$ cat config.mk
export PLATFORM = ihp-sg13g2
export DESIGN_NAME = rs422_uart_rx
export DESIGN_NICKNAME = d
export VERILOG_FILES = /design/src/rtl/rs422_uart_rx.sv
export SDC_FILE = /design/constraint.sdc
export NUM_CORES = 1
export LEC_CHECK = 0
export ABC_AREA = 1
export BUFFER_PORTS_ARGS = -buffer_cell sg13g2_buf_2
export CAP_MARGIN = 10
export CORE_MARGIN = 24
export CORE_UTILIZATION = 55
export DETAILED_ROUTE_END_ITERATION = 6
export PLACE_DENSITY = 0.83
export SYNTH_ARGS = -nofsm -noshare
export SYNTH_HDL_FRONTEND = slang
export SYNTH_SLANG_ARGS = --single-unit
$ cat constraint.sdc
create_clock -name OPB_CLK -period 3 [get_ports OPB_CLK]
set_input_delay 0.45 -clock OPB_CLK [delete_from_list [all_inputs] [get_ports OPB_CLK]]
set_output_delay 0.45 -clock OPB_CLK [all_outputs]
set_load 0.02 [all_outputs]
$ cat src/rtl/rs422_uart_rx.sv
// 8N1 RS422 UART receiver that samples each bit at its centre.
// Produces a byte/strobe/ack stream with framing-error and overrun pulses.
module rs422_uart_rx #(
    parameter int BAUD_RATE       = 115200,
    parameter int CLOCK_FREQUENCY = 100000000
) (
    input  logic       OPB_CLK,
    input  logic       OPB_RST_N,
    input  logic       RX,
    output logic [7:0] DATA_OUT,
    output logic       DATA_OUT_STB,
    input  logic       DATA_OUT_ACK,
    output logic       FRAME_ERR,
    output logic       OVERRUN,
    output logic       BUSY
);
    localparam int CLKS_PER_BIT = CLOCK_FREQUENCY / BAUD_RATE;
    localparam int HALF_BIT     = CLKS_PER_BIT / 2;
    localparam int CNT_W        = $clog2(CLKS_PER_BIT) + 1;
    localparam logic [CNT_W-1:0] HALF_LAST = CNT_W'(HALF_BIT - 1);
    localparam logic [CNT_W-1:0] BIT_LAST  = CNT_W'(CLKS_PER_BIT - 1);

    typedef enum logic [2:0] {IDLE, START, DATA, STOP, BREAK} state_t;

    state_t           state, state_n;
    logic             rx_meta, rx_s;
    logic [CNT_W-1:0] cnt, cnt_n;
    logic [2:0]       bit_idx, bit_idx_n;
    logic [7:0]       shreg, shreg_n;
    logic             load, ovr, ferr;

    always_ff @(posedge OPB_CLK or negedge OPB_RST_N) begin
        if (!OPB_RST_N) begin
            rx_meta <= 1'b1;
            rx_s    <= 1'b1;
        end else begin
            rx_meta <= RX;
            rx_s    <= rx_meta;
        end
    end

    always_ff @(posedge OPB_CLK or negedge OPB_RST_N) begin
        if (!OPB_RST_N) begin
            state   <= IDLE;
            cnt     <= '0;
            bit_idx <= '0;
            shreg   <= '0;
        end else begin
            state   <= state_n;
            cnt     <= cnt_n;
            bit_idx <= bit_idx_n;
            shreg   <= shreg_n;
        end
    end

    // cnt holds (cycles since the last sample point) - 1, so each sample
    // fires when cnt reaches the last count of its interval.
    always_comb begin
        state_n   = state;
        cnt_n     = cnt + 1'b1;
        bit_idx_n = bit_idx;
        shreg_n   = shreg;
        load      = 1'b0;
        ovr       = 1'b0;
        ferr      = 1'b0;
        case (state)
            IDLE: begin
                cnt_n = '0;
                if (!rx_s) state_n = START;
            end
            START: begin
                if (cnt == HALF_LAST) begin
                    cnt_n     = '0;
                    bit_idx_n = '0;
                    state_n   = rx_s ? IDLE : DATA;
                end
            end
            DATA: begin
                if (cnt == BIT_LAST) begin
                    cnt_n   = '0;
                    shreg_n = {rx_s, shreg[7:1]};
                    if (bit_idx == 3'd7) state_n = STOP;
                    else bit_idx_n = bit_idx + 3'd1;
                end
            end
            STOP: begin
                if (cnt == BIT_LAST) begin
                    cnt_n = '0;
                    if (rx_s) begin
                        state_n = IDLE;
                        if (!DATA_OUT_STB || DATA_OUT_ACK) load = 1'b1;
                        else ovr = 1'b1;
                    end else begin
                        state_n = BREAK;
                        ferr    = 1'b1;
                    end
                end
            end
            BREAK: begin
                cnt_n = '0;
                if (rx_s) state_n = IDLE;
            end
            default: state_n = IDLE;
        endcase
    end

    // A new byte in the same cycle as an ack replaces the old one, STB stays up.
    always_ff @(posedge OPB_CLK or negedge OPB_RST_N) begin
        if (!OPB_RST_N) begin
            DATA_OUT     <= 8'h00;
            DATA_OUT_STB <= 1'b0;
            FRAME_ERR    <= 1'b0;
            OVERRUN      <= 1'b0;
        end else begin
            FRAME_ERR <= ferr;
            OVERRUN   <= ovr;
            if (load) begin
                DATA_OUT     <= shreg;
                DATA_OUT_STB <= 1'b1;
            end else if (DATA_OUT_STB && DATA_OUT_ACK) begin
                DATA_OUT_STB <= 1'b0;
            end
        end
    end

    assign BUSY = (state != IDLE);

endmodule

==> results of run 1 <==
==> layout make-up <==
cell class | instances | area [µm²]
fill | 272 | 1940
sequential | 38 | 1860
multi-input combinational | 131 | 1190
timing repair buffer | 22 | 187
inverter | 28 | 158
clock buffer | 9 | 131
clock inverter | 2 | 10.9
==> registers in the layout (all words and copies together) (netlist names), 3 cells and up <==
register / count
shreg: 8
cnt: 11
bit_idx: 3
state: 3
DATA_OUT: 8
==> cell usage after synthesis (all sizes together) <==
| library cell | n |
|---|---|
| dfrbpq | 38 |
| nand2 | 34 |
| nor2 | 29 |
| inv | 28 |
| o21ai | 13 |
| nor3 | 11 |
| a21oi | 10 |
| nand3 | 9 |
| mux2 | 5 |
| nor2b | 5 |
| nand2b | 4 |
| xnor2 | 3 |
| xor2 | 3 |
| a22oi | 2 |
| and2 | 2 |
| buf | 2 |
| nand4 | 1 |
==> worst reg2reg max path, stage by stage (launching register included) <==
cell and delay [ns]:
dfrbpq_1 0.22, nand2_1 0.13, nor2_1 0.09, nand3_1 0.16, nor2_1 0.09, nand3_1 0.27
buf_1 0.17, nor2_1 0.07, a21oi_1 0.04
==> cells by family (layout without fill, tap and decap cells) <==
kind of cell / count (synthesis) / after routing / share of synthesized area [%]
simple gates: 95 / 95 / 24.3
flops: 38 / 38 / 57.6
mux: 5 / 5 / 2.81
buf+inv: 30 / 61 / 5.45
xor+xnor: 6 / 6 / 2.70
compound gates: 25 / 25 / 7.13
==> where the power goes <==
part           switching (mW)  internal [mW]
Combinational           0.149         0.0873
Sequential             0.0316          0.751
Clock                   0.111          0.112
==> through the flow <==
step	setup slack (ns)	area, µm²	util, %
final	1.63	3540	64.6
after global routing	1.47	3540	64.6
after CTS	1.63	3540	64.6
after detailed placement	1.61	3400	62.0
after global placement	1.63	3400	62.0
after floorplan	1.95	3230	-
==> routing by layer <==
| layer | global-route usage [%] | routed length [µm] |
|---|---|---|
| Metal2 | 11.2 | 2530 |
| Metal3 | 6.47 | 1940 |
| Metal4 | 0 | 58 |
| Metal5 | 0 | 0 |
==> final timing paths <==
kind / endpoint / from / cells after the start / slack [ns]
hold reg to reg: rx_s / rx_meta / 0 / 0.19
max in group asynchronous: DATA_OUT[6] / OPB_RST_N / 4 / 1.84
min in group asynchronous: bit_idx[0] / OPB_RST_N / 1 / 0.44
setup / recovery: DATA_OUT[3] / cnt[5] / 8 / 1.63
hold / removal: rx_s / rx_meta / 0 / 0.19
setup reg to reg: DATA_OUT[3] / cnt[5] / 8 / 1.63
==> flow_summary.html, run 1 <==
<table>
<tr><th>Metric</th><th>Value</th></tr>
<tr><th colspan="2">STA</th></tr>
<tr><td>Unrepaired setup endpoints after global routing</td><td>false</td></tr>
<tr><td>Final setup violation count</td><td>0</td></tr>
<tr><td>Number of hold-slack violations in the final timing report</td><td>0</td></tr>
<tr><td>Layout Skew</td><td>around 0.0082 ns</td></tr>
<tr><td>Highest clock rate</td><td>roughly 730 MHz</td></tr>
<tr><td>Share of the cycle needed by the critical path after routing</td><td>45.7%</td></tr>
<tr><td>Number of max-slew violations in the final report</td><td>0</td></tr>
<tr><td>Worst hold slack across all endpoints</td><td>0.193 ns</td></tr>
<tr><td>Number of max-fanout violations in the final report</td><td>0</td></tr>
<tr><td>Accumulated negative setup slack</td><td>0 ns</td></tr>
<tr><td>Tightest Pin Transition</td><td>0.392 ns</td></tr>
<tr><td>Max transition margin</td><td>84.4%</td></tr>
<tr><td>Final critical path time including I/O delays and setup</td><td>about 1.4 ns</td></tr>
<tr><th colspan="2">Die</th></tr>
<tr><td>Well-tap cell count</td><td>0</td></tr>
<tr><td>Core region area</td><td>around 5500 µm²</td></tr>
<tr><td>Die H</td><td>around 120 µm</td></tr>
<tr><td>Die Outline Area</td><td>about 16,000 µm²</td></tr>
<tr><td>Starting density of the core</td><td>just under 60%</td></tr>
<tr><td>Die Width</td><td>125 µm</td></tr>
<tr><td>Number of rows in the core area</td><td>19</td></tr>
<tr><td>Number of ports placed on the die boundary</td><td>16</td></tr>
<tr><th colspan="2">Critical path</th></tr>
<tr><td>Crit path kind</td><td>reg -&gt; reg</td></tr>
<tr><td>Crit path cell chain</td><td>nand2_1 &gt; nor2_1 &gt; nand3_1 &gt; nor2_1 &gt; nand3_1 &gt; buf_1 &gt; nor2_1 &gt; a21oi_1</td></tr>
<tr><td>CP max FO</td><td>8</td></tr>
<tr><td>Kind of end point of the critical path</td><td>flop</td></tr>
<tr><td>Combined buffer and inverter count along the critical path</td><td>1</td></tr>
<tr><td>CP startpoint kind</td><td>flop</td></tr>
<tr><td>Data arrival at the endpoint of the critical path</td><td>roughly 1.5 ns</td></tr>
<tr><td>Maximum single-stage delay on the critical path</td><td>between 0.2 and 0.3 ns</td></tr>
<tr><td>Crit path top cell by count</td><td>nor2_1</td></tr>
<tr><td>Worst path slowest cell</td><td>nand3_1</td></tr>
<tr><td>Data required time of the worst path</td><td>3.10 ns</td></tr>
<tr><td>CP delay by family, top</td><td>simple AND/OR/NAND/NOR gates</td></tr>
<tr><th colspan="2">Yosys</th></tr>
<tr><td>Number of instances in the synthesized netlist</td><td>between 150 and 200</td></tr>
<tr><td>Sequential fraction of the synthesis area</td><td>around 58%</td></tr>
<tr><td>Mapped Area</td><td>between 3000 and 4000 µm²</td></tr>
<tr><td>Top cells by area, synth</td><td>dfrbpq_1 (58%), nand2_1 (7.0%), nor2_1 (6.5%)</td></tr>
<tr><td>Share of the synthesized area in the top cell type</td><td>slightly below 60%</td></tr>
<tr><td>Mean instance size in the synthesized netlist</td><td>roughly 16 µm²</td></tr>
<tr><td>Net count after synthesis</td><td>roughly 200</td></tr>
<tr><td>Unique cell type count in the Yosys netlist</td><td>21</td></tr>
<tr><td>Number of synthesized register bits</td><td>38</td></tr>
<tr><td>Ys Warns</td><td>1</td></tr>
<tr><td>Yosys top cell by area</td><td>dfrbpq_1</td></tr>
<tr><th colspan="2">Cells and area</th></tr>
<tr><td>Antenna diode instance count</td><td>0</td></tr>
<tr><td>Final Instance Count excl. Fillers</td><td>230</td></tr>
<tr><td>Growth of design area from synthesis to finish</td><td>9.60%</td></tr>
<tr><td>Most frequent standard cell in the layout excluding fill and tap cells</td><td>dfrbpq_1</td></tr>
<tr><td>Most frequent cells in the layout</td><td>dfrbpq_1 (38), nand2_1 (31), nor2_1 (29)</td></tr>
<tr><td>Net count of the finished layout</td><td>about 230</td></tr>
<tr><td>Share of post-route cells with drive strength above 1</td><td>between 10 and 15%</td></tr>
<tr><th colspan="2">Pwr</th></tr>
<tr><td>Worst supply voltage drop on vdd</td><td>roughly 3100 µV</td></tr>
<tr><td>Pwr dens</td><td>between 300 and 400 nW/µm²</td></tr>
<tr><td>Total power draw</td><td>around 1.2 mW</td></tr>
<tr><td>Leakage power figure</td><td>139 nW</td></tr>
<tr><th colspan="2">Clock network</th></tr>
<tr><td>Maximum level of the CTS H-tree</td><td>3</td></tr>
<tr><td>Number of gates resized after CTS</td><td>0</td></tr>
<tr><td>Clock buffer count from CTS</td><td>9</td></tr>
<tr><td>Deepest clock path buffer count</td><td>2</td></tr>
<tr><td>Clk Tree Root Cell</td><td>buf_4</td></tr>
<tr><td>CTS tree</td><td>done</td></tr>
<tr><td>Clock insertion delay at the later pin of the skew report</td><td>about 0.23 ns</td></tr>
<tr><td>Clk slew on worst S/H paths</td><td>approximately 0.05 ns</td></tr>
<tr><td>Number of hold-repair buffers added at the cts stage</td><td>0</td></tr>
<tr><td>Post-CTS Setup Bufs</td><td>0</td></tr>
<tr><td>Total number of clock tree sinks</td><td>38</td></tr>
<tr><th colspan="2">Global routing</th></tr>
<tr><td>Maximum number of pins on one net before global-route repair</td><td>9</td></tr>
<tr><td>Wire length of the first global-routing pass</td><td>roughly 7.4 mm</td></tr>
<tr><td>Overall track demand over capacity in global routing</td><td>around 4.3%</td></tr>
<tr><td>Via count of the first global-routing pass</td><td>~1,300</td></tr>
<tr><td>Overall overflow remaining after global route</td><td>0</td></tr>
<tr><td>Number of antenna violations at the first check in global routing</td><td>0</td></tr>
<tr><th colspan="2">Drt</th></tr>
<tr><td>Antenna Nets Post-Route</td><td>0</td></tr>
<tr><td>Number of remaining DRC errors</td><td>0</td></tr>
<tr><td>Total wirelength of the detailed-routed design</td><td>4.53 mm</td></tr>
<tr><td>Count of TritonRoute iterations in the first routing pass</td><td>4</td></tr>
<tr><td>Detailed-route via count</td><td>roughly 1,300</td></tr>
<tr><td>Average wire per standard cell</td><td>between 15 and 20 µm</td></tr>
<tr><td>1st-iter DRT viols</td><td>62</td></tr>
<tr><td>Number of vias per cell</td><td>around 5.6</td></tr>
<tr><th colspan="2">Run status</th></tr>
<tr><td>Run status</td><td>finished clean</td></tr>
<tr><th colspan="2">Place</th></tr>
<tr><td>Hpwl dp</td><td>around 3.6 mm</td></tr>
<tr><td>Count of buffers from port buffering</td><td>15</td></tr>
<tr><td># placed instances</td><td>about 220</td></tr>
<tr><td>Placer Congestion</td><td>0.483</td></tr>
<tr><th colspan="2">Flow run</th></tr>
<tr><td>Max capacitance violation total</td><td>0</td></tr>
<tr><th colspan="2">Hold path</th></tr>
<tr><td>Type of the worst min-delay path</td><td>reg -&gt; reg</td></tr>
</table>
No activity file was read; power rests on OpenSTA's default activity.
==> inputs of run 2 (changes only) <==
--- a/config.mk
+++ b/config.mk
@@ -5,11 +5,11 @@
 export SDC_FILE = /design/constraint.sdc
 export NUM_CORES = 1
 export LEC_CHECK = 0
-export ABC_AREA = 1
+export ABC_AREA = 0
 export BUFFER_PORTS_ARGS = -buffer_cell sg13g2_buf_2
 export CAP_MARGIN = 10
 export CORE_MARGIN = 24
-export CORE_UTILIZATION = 55
+export CORE_UTILIZATION = 52
 export DETAILED_ROUTE_END_ITERATION = 6
 export PLACE_DENSITY = 0.83
 export SYNTH_ARGS = -nofsm -noshare
==> constraint.sdc (replaced) <==
create_clock -name OPB_CLK -period 1.1 [get_ports OPB_CLK]
set_input_delay 0.165 -clock OPB_CLK [delete_from_list [all_inputs] [get_ports OPB_CLK]]
set_output_delay 0.165 -clock OPB_CLK [all_outputs]
set_load 0.02 [all_outputs]
==> flow_summary.html, run 2 <==
<table>
<tr><th>Metric</th><th>Value</th></tr>
<tr><th colspan="2">Run status</th></tr>
<tr><td>Run status</td><td>complete, but fails checks</td></tr>
<tr><td>Violations in the final reports</td><td>setup timing</td></tr>
<tr><th colspan="2">Critical path</th></tr>
<tr><td>Kind of end point of the critical path</td><td>flop</td></tr>
<tr><td>Data required time of the worst path</td><td>1.20 ns</td></tr>
<tr><td>Data arrival at the endpoint of the critical path</td><td>around 1.3 ns</td></tr>
<tr><td>CP max FO</td><td>8</td></tr>
<tr><td>CP startpoint kind</td><td>flop</td></tr>
<tr><td>Crit path kind</td><td>reg -&gt; reg</td></tr>
<tr><th colspan="2">Drt</th></tr>
<tr><td>Number of remaining DRC errors</td><td>0</td></tr>
<tr><td>Total wirelength of the detailed-routed design</td><td>about 5 mm</td></tr>
<tr><td>Detailed-route via count</td><td>1,241</td></tr>
<tr><td>Count of TritonRoute iterations in the first routing pass</td><td>5</td></tr>
<tr><td>Number of vias per cell</td><td>a little under 6</td></tr>
<tr><td>Average wire per standard cell</td><td>between 20 and 25 µm</td></tr>
<tr><td>Antenna Nets Post-Route</td><td>0</td></tr>
<tr><td>1st-iter DRT viols</td><td>56</td></tr>
<tr><th colspan="2">Die</th></tr>
<tr><td>Number of rows in the core area</td><td>19</td></tr>
<tr><td>Die Outline Area</td><td>about 16,000 µm²</td></tr>
<tr><td>Die H</td><td>about 120 µm</td></tr>
<tr><td>Number of ports placed on the die boundary</td><td>16</td></tr>
<tr><td>Core region area</td><td>roughly 5500 µm²</td></tr>
<tr><td>Die Width</td><td>roughly 120 µm</td></tr>
<tr><td>Starting density of the core</td><td>about 56%</td></tr>
<tr><td>Well-tap cell count</td><td>0</td></tr>
<tr><th colspan="2">Cells and area</th></tr>
<tr><td>Max reg flops</td><td>11</td></tr>
<tr><td>Top reg by flops</td><td>cnt</td></tr>
<tr><td>Net count of the finished layout</td><td>209</td></tr>
<tr><td>Antenna diode instance count</td><td>0</td></tr>
<tr><td>Final Instance Count excl. Fillers</td><td>210</td></tr>
<tr><td>Register area</td><td>~1900 µm²</td></tr>
<tr><td>Most frequent standard cell in the layout excluding fill and tap cells</td><td>buf_1</td></tr>
<tr><td>Share of post-route cells with drive strength above 1</td><td>between 20 and 30%</td></tr>
<tr><td>Area of combinational cells with multiple inputs</td><td>~1200 µm²</td></tr>
<tr><td>Most frequent cells in the layout</td><td>buf_1 (34), dfrbpq_1 (32), buf_2 (20)</td></tr>
<tr><td>Growth of design area from synthesis to finish</td><td>21.2%</td></tr>
<tr><td>Post-route cell area</td><td>around 3700 µm²</td></tr>
<tr><td>Layout fillers</td><td>about 250</td></tr>
<tr><td>Final core utilization</td><td>just under 70%</td></tr>
<tr><td>Largest registers</td><td>cnt: 11 flops, DATA_OUT: 8 flops, shreg: 8 flops</td></tr>
<tr><th colspan="2">Yosys</th></tr>
<tr><td>Most numerous cell types in the synthesized netlist</td><td>dfrbpq_1 (38), nor2_1 (14), nand2_1 (10)</td></tr>
<tr><td>Mapped Area</td><td>approximately 3100 µm²</td></tr>
<tr><td>Number of synthesized register bits</td><td>38</td></tr>
<tr><td>Most frequent cell after synthesis</td><td>dfrbpq_1</td></tr>
<tr><td>Net count after synthesis</td><td>roughly 150</td></tr>
<tr><td>Share of the synthesized area in the top cell type</td><td>between 60% and 70%</td></tr>
<tr><td>Mean instance size in the synthesized netlist</td><td>approximately 21 µm²</td></tr>
<tr><td>Top flip-flop cell by instance count after synthesis</td><td>dfrbpq_1</td></tr>
<tr><td>Top cells by area, synth</td><td>dfrbpq_1 (61%), mux2_2 (5.2%), mux2_1 (4.8%)</td></tr>
<tr><td>Sequential fraction of the synthesis area</td><td>between 60 and 70%</td></tr>
<tr><td>Ys Warns</td><td>1</td></tr>
<tr><td>Yosys top cell by area</td><td>dfrbpq_1</td></tr>
<tr><td>Number of instances in the synthesized netlist</td><td>roughly 150</td></tr>
<tr><td>Unique cell type count in the Yosys netlist</td><td>27</td></tr>
<tr><th colspan="2">Pwr</th></tr>
<tr><td>Leakage power figure</td><td>between 100 and 150 nW</td></tr>
<tr><td>Pwr dens</td><td>836 nW/µm²</td></tr>
<tr><td>Worst supply voltage drop on vdd</td><td>between 10,000 and 15,000 µV</td></tr>
<tr><th colspan="2">STA</th></tr>
<tr><td>Number of max-slew violations in the final report</td><td>0</td></tr>
<tr><td>Final setup violation count</td><td>19</td></tr>
<tr><td>Layout Skew</td><td>0.00661 ns</td></tr>
<tr><td>Accumulated negative setup slack</td><td>-1.01 ns</td></tr>
<tr><td>Final critical path time including I/O delays and setup</td><td>~1.2 ns</td></tr>
<tr><td>Number of max-fanout violations in the final report</td><td>0</td></tr>
<tr><td>Number of hold-slack violations in the final timing report</td><td>0</td></tr>
<tr><td>Unrepaired setup endpoints after global routing</td><td>true</td></tr>
<tr><td>Tightest Pin Transition</td><td>approximately 0.23 ns</td></tr>
<tr><td>Max transition margin</td><td>roughly 90%</td></tr>
<tr><td>Final setup slack of the worst path</td><td>-0.0733 ns</td></tr>
<tr><td>Share of the cycle needed by the critical path after routing</td><td>107%</td></tr>
<tr><td>Highest clock rate</td><td>about 850 MHz</td></tr>
<tr><th colspan="2">Place</th></tr>
<tr><td># placed instances</td><td>roughly 190</td></tr>
<tr><td>Dpl ws</td><td>-0.0684 ns</td></tr>
<tr><td>Hpwl dp</td><td>between 3 and 4 mm</td></tr>
<tr><td>Placed cell areas</td><td>between 3000 and 4000 µm²</td></tr>
<tr><td>Placer Congestion</td><td>roughly 0.5</td></tr>
<tr><td>Count of buffers from port buffering</td><td>15</td></tr>
<tr><th colspan="2">Clock network</th></tr>
<tr><td>Clk slew on worst S/H paths</td><td>~0.04 ns</td></tr>
<tr><td>Clock buffer count from CTS</td><td>9</td></tr>
<tr><td>Clk Tree Root Cell</td><td>buf_4</td></tr>
<tr><td>Maximum level of the CTS H-tree</td><td>3</td></tr>
<tr><td>Deepest clock path buffer count</td><td>2</td></tr>
<tr><td>Clock insertion delay at the later pin of the skew report</td><td>0.22 ns</td></tr>
<tr><td>Total number of clock tree sinks</td><td>38</td></tr>
<tr><td>CTS tree</td><td>done</td></tr>
<tr><th colspan="2">Global routing</th></tr>
<tr><td>Overall overflow remaining after global route</td><td>0</td></tr>
<tr><td>Number of antenna violations at the first check in global routing</td><td>0</td></tr>
<tr><td>Wire length of the first global-routing pass</td><td>roughly 7.8 mm</td></tr>
<tr><td>Maximum number of pins on one net before global-route repair</td><td>9</td></tr>
<tr><td>Via count of the first global-routing pass</td><td>about 1,300</td></tr>
<tr><td>Overall track demand over capacity in global routing</td><td>approximately 4.6%</td></tr>
<tr><th colspan="2">Flow run</th></tr>
<tr><td>Max capacitance violation total</td><td>0</td></tr>
<tr><th colspan="2">Hold path</th></tr>
<tr><td>Type of the worst min-delay path</td><td>in -&gt; reg</td></tr>
</table>
## run 2: path summary, 6_finish.rpt
| path | cells past startpoint | end | slack [ns] | from |
|---|---|---|---|---|
| worst max-delay path | 7 | DATA_OUT[3] | -0.07 | cnt[2] |
| worst min-delay path | 2 | rx_meta | 0.05 | RX |
| worst max register to register | 7 | DATA_OUT[3] | -0.07 | cnt[2] |
| worst min register to register | 0 | rx_s | 0.20 | rx_meta |
| max in group asynchronous | 2 | rx_s | 0.64 | OPB_RST_N |
| min in group asynchronous | 1 | DATA_OUT[1] | 0.16 | OPB_RST_N |
## run 2: per-stage QoR
| step | hold WS, ns | total power [mW] |
|---|---|---|
| floorplan | 0.184 | 2.27 |
| global placement | 0.185 | 2.39 |
| detailed placement | 0.184 | 2.41 |
| CTS | 0.0439 | 3.08 |
| global route | 0.0230 | 3.21 |
| finish | 0.0539 | 3.09 |
## run 2: routing by layer
metal / up-vias / routed length (µm) / GRT usage [%]
Metal5: - / 0 / 0
Metal4: 0 / 66 / 0
Metal3: 25 / 2080 / 7.02
Metal2: 553 / 2910 / 11.9
Metal1: 663 / - / -
## run 2: timing repair
action | CTS | global route
setup endpoints to repair | 23 | 33
setup buffers | 2 | 5
gates resized for setup | 2 | 14
hold buffers | 0 | 0
pin swaps | 2 | 14
## run 2: cell families (layout without fill, tap and decap cells)
group	after synthesis	count (layout)	synth area share, %
simple gates	55	55	16.5
flops	38	38	61.0
mux	16	16	9.99
compound gates	13	13	4.28
buf+inv	12	77	2.91
xor+xnor	11	11	5.23
## run 2: critical path: stages (launching register included)
cell	delay, ns
dfrbpq_2	0.19
nor2_2	0.05
nand4_1	0.13
buf_4	0.12
nor3_2	0.10
and4_1	0.19
buf_8	0.10
mux2_2	0.18
## run 2: power by group
part	internal [mW]	switching (mW)	total (mW)
registers	2.04	0.0431	2.08
logic	0.151	0.192	0.342
clock network	0.356	0.306	0.662
## run 2: final cells by class
cell class | count | area share (%)
flip-flops and latches | 38 | 50.7
clock buffers | 14 | 4.52
repair buffers | 52 | 12.0
inverters | 9 | 1.33
multi-input cells | 95 | 31.2
clock inverters | 2 | 0.295
==> inputs of run 3 (changes only) <==
--- a/config.mk
+++ b/config.mk
@@ -10,6 +10,7 @@
 export CAP_MARGIN = 10
 export CORE_MARGIN = 24
 export CORE_UTILIZATION = 52
+export CTS_BUF_LIST = sg13g2_buf_4 sg13g2_buf_8 sg13g2_buf_16
 export DETAILED_ROUTE_END_ITERATION = 6
 export PLACE_DENSITY = 0.83
 export SYNTH_ARGS = -nofsm -noshare
==> flow_summary.html, run 3 (synthesis gave the netlist of run 2 again) <==
<table>
<tr><th>Metric</th><th>Value</th></tr>
<tr><th colspan="2">Critical path</th></tr>
<tr><td>Endpoint of the most critical register-to-register path</td><td>DATA_OUT[3]</td></tr>
<tr><td>Worst flop-to-flop path startpoint</td><td>cnt[2]</td></tr>
<tr><td>Crit path kind</td><td>reg -&gt; reg</td></tr>
<tr><td>Kind of end point of the critical path</td><td>flop</td></tr>
<tr><td>Flop2flop setup slack</td><td>-0.07 ns</td></tr>
<tr><td>Depth of the most critical reg-to-reg path</td><td>7</td></tr>
<tr><td>Data arrival at the endpoint of the critical path</td><td>roughly 1.3 ns</td></tr>
<tr><td>Data required time of the worst path</td><td>between 1 and 1.5 ns</td></tr>
<tr><td>CP max FO</td><td>8</td></tr>
<tr><td>CP startpoint kind</td><td>flop</td></tr>
<tr><th colspan="2">Cells and area</th></tr>
<tr><td>Most frequent cells in the layout</td><td>dfrbpq_1 (32), buf_1 (29), buf_2 (20)</td></tr>
<tr><td>Growth of design area from synthesis to finish</td><td>20.9%</td></tr>
<tr><td>Most frequent standard cell in the layout excluding fill and tap cells</td><td>dfrbpq_1</td></tr>
<tr><td>Net count of the finished layout</td><td>209</td></tr>
<tr><td>Max reg flops</td><td>11</td></tr>
<tr><td>Largest registers</td><td>cnt: 11 flops, DATA_OUT: 8 flops, shreg: 8 flops</td></tr>
<tr><td>Share of post-route cells with drive strength above 1</td><td>~28%</td></tr>
<tr><td>Top reg by flops</td><td>cnt</td></tr>
<tr><td>Post-route cell area</td><td>approximately 3700 µm²</td></tr>
<tr><td>Antenna diode instance count</td><td>0</td></tr>
<tr><th colspan="2">STA</th></tr>
<tr><td>Final setup slack of the worst path</td><td>-0.0697 ns</td></tr>
<tr><td>Share of the cycle needed by the critical path after routing</td><td>106%</td></tr>
<tr><td>Tightest Pin Transition</td><td>approximately 0.23 ns</td></tr>
<tr><td>Number of max-slew violations in the final report</td><td>0</td></tr>
<tr><td>Final critical path time including I/O delays and setup</td><td>roughly 1.2 ns</td></tr>
<tr><td>Worst hold slack across all endpoints</td><td>~0.055 ns</td></tr>
<tr><td>Unrepaired setup endpoints after global routing</td><td>true</td></tr>
<tr><td>Number of max-fanout violations in the final report</td><td>0</td></tr>
<tr><td>Final setup violation count</td><td>19</td></tr>
<tr><td>Max transition margin</td><td>between 90% and 100%</td></tr>
<tr><td>Layout Skew</td><td>roughly 0.0079 ns</td></tr>
<tr><td>Number of hold-slack violations in the final timing report</td><td>0</td></tr>
<tr><td>Highest clock rate</td><td>between 800 and 900 MHz</td></tr>
<tr><th colspan="2">Drt</th></tr>
<tr><td>Antenna Nets Post-Route</td><td>0</td></tr>
<tr><td>Detailed-route via count</td><td>between 1,000 and 1,500</td></tr>
<tr><td>Wire length on Metal3</td><td>about 2.1 mm</td></tr>
<tr><td>Routed length on Metal4</td><td>86 µm</td></tr>
<tr><td>1st-iter DRT viols</td><td>71</td></tr>
<tr><td>Total wirelength of the detailed-routed design</td><td>5.02 mm</td></tr>
<tr><td>Number of vias per cell</td><td>5.88</td></tr>
<tr><td>Count of TritonRoute iterations in the first routing pass</td><td>4</td></tr>
<tr><td>Average wire per standard cell</td><td>23.9 µm</td></tr>
<tr><td>Number of remaining DRC errors</td><td>0</td></tr>
<tr><td>Post-route Metal2 wirelength</td><td>~2.8 mm</td></tr>
<tr><th colspan="2">Hold path</th></tr>
<tr><td>WHS Endpoint</td><td>rx_meta</td></tr>
<tr><td>Critical hold path startpoint</td><td>RX</td></tr>
<tr><td>Hold Path Cell Cnt</td><td>2</td></tr>
<tr><td>Type of the worst min-delay path</td><td>in -&gt; reg</td></tr>
<tr><th colspan="2">Run status</th></tr>
<tr><td>Violations in the final reports</td><td>setup timing</td></tr>
<tr><td>Run status</td><td>complete, but fails checks</td></tr>
<tr><th colspan="2">Place</th></tr>
<tr><td>Placed cell areas</td><td>3390 µm²</td></tr>
<tr><td>Hpwl dp</td><td>between 3 and 4 mm</td></tr>
<tr><td>Dpl ws</td><td>-0.0684 ns</td></tr>
<tr><td>Placer Congestion</td><td>0.491</td></tr>
<tr><td>Count of buffers from port buffering</td><td>15</td></tr>
<tr><th colspan="2">Die</th></tr>
<tr><td>Die H</td><td>approximately 120 µm</td></tr>
<tr><td>Die Outline Area</td><td>15,500 µm²</td></tr>
<tr><td>Starting density of the core</td><td>a little under three fifths</td></tr>
<tr><td>Number of rows in the core area</td><td>19</td></tr>
<tr><td>Number of ports placed on the die boundary</td><td>16</td></tr>
<tr><td>Well-tap cell count</td><td>0</td></tr>
<tr><td>Die Width</td><td>125 µm</td></tr>
<tr><td>Core region area</td><td>around 5500 µm²</td></tr>
<tr><th colspan="2">Clock network</th></tr>
<tr><td>Clk slew on worst S/H paths</td><td>0.04 ns</td></tr>
<tr><td>CTS tree</td><td>done</td></tr>
<tr><td>Clock insertion delay at the later pin of the skew report</td><td>between 0.2 and 0.25 ns</td></tr>
<tr><td>Clock buffer count from CTS</td><td>9</td></tr>
<tr><td>Deepest clock path buffer count</td><td>2</td></tr>
<tr><td>Number of hold-repair buffers added at the cts stage</td><td>0</td></tr>
<tr><td>Total number of clock tree sinks</td><td>38</td></tr>
<tr><td>Maximum level of the CTS H-tree</td><td>3</td></tr>
<tr><td>Clk Tree Root Cell</td><td>buf_4</td></tr>
<tr><th colspan="2">Global routing</th></tr>
<tr><td>Wire length of the first global-routing pass</td><td>7.76 mm</td></tr>
<tr><td>Overall overflow remaining after global route</td><td>0</td></tr>
<tr><td>Via count of the first global-routing pass</td><td>~1,300</td></tr>
<tr><td>Number of antenna violations at the first check in global routing</td><td>0</td></tr>
<tr><td>Overall track demand over capacity in global routing</td><td>4.59%</td></tr>
<tr><td>Maximum number of pins on one net before global-route repair</td><td>9</td></tr>
<tr><th colspan="2">Pwr</th></tr>
<tr><td>Total power draw</td><td>3.06 mW</td></tr>
<tr><td>Leakage power figure</td><td>approximately 140 nW</td></tr>
<tr><td>Pwr dens</td><td>approximately 830 nW/µm²</td></tr>
<tr><td>Worst supply voltage drop on vdd</td><td>about 11,000 µV</td></tr>
<tr><th colspan="2">Flow run</th></tr>
<tr><td>Max capacitance violation total</td><td>0</td></tr>
</table>
==> run 3: metal layers <==
layer,track usage [%],part of all wire [%]
Metal3,7.02,42
Metal2,11.9,57
Metal4,0,1.7
Metal5,0,0
==> run 3: per-stage QoR <==
step / std cells / util (%) / setup TNS, ns
finish: 210 / 67.3 / -1.01
global route: 210 / 67.3 / -2.18
CTS: 205 / 65.4 / -0.713
detailed placement: 187 / 61.9 / -0.863
global placement: 187 / 61.9 / -0.410
floorplan: 145 / - / -1.42
==> run 3: where the power goes <==
| part | switching, mW | total [mW] | internal (mW) |
|---|---|---|---|
| Sequential | 0.0425 | 2.08 | 2.04 |
| Clock | 0.312 | 0.631 | 0.319 |
| Combinational | 0.191 | 0.342 | 0.151 |
==> run 3: worst max-delay path by stage <==
| stage | start | cells after the start | slack [ns] | end |
|---|---|---|---|---|
| final | cnt[2] | 7 | -0.07 | DATA_OUT[3] |
| after floorplan | cnt[0] | 6 | -0.12 | DATA_OUT[0] |
| after CTS | cnt[1] | 7 | -0.07 | DATA_OUT[3] |
| after global placement | cnt[10] | 6 | -0.04 | shreg[1] |
| after detailed placement | cnt[4] | 6 | -0.07 | DATA_OUT[5] |
| after global routing | cnt[1] | 7 | -0.12 | shreg[3] |
==> run 3: final cells by class <==
| cell class | count | area, µm² |
|---|---|---|
| Sequential cell | 38 | 1870 |
| Multi-Input combinational cell | 95 | 1150 |
| Timing Repair Buffer | 52 | 445 |
| Fill cell | 254 | 1790 |
| Clock inverter | 7 | 38.1 |
| Clock buffer | 9 | 131 |
| Inverter | 9 | 49.0 |
==> run 3: critical path: stages (launching register included) <==
cell and delay (ns):
dfrbpq_2 0.19, nor2_2 0.05, nand4_1 0.13, buf_4 0.12, nor3_2 0.10, and4_1 0.19
buf_8 0.10, mux2_2 0.18
==> run 3: timing repair <==
action                                  4_1_cts  5_1_grt
pin swaps                                     2       14
setup buffers                                 2        5
gates resized for setup                       3       13
endpoints found under the setup margin       23       33
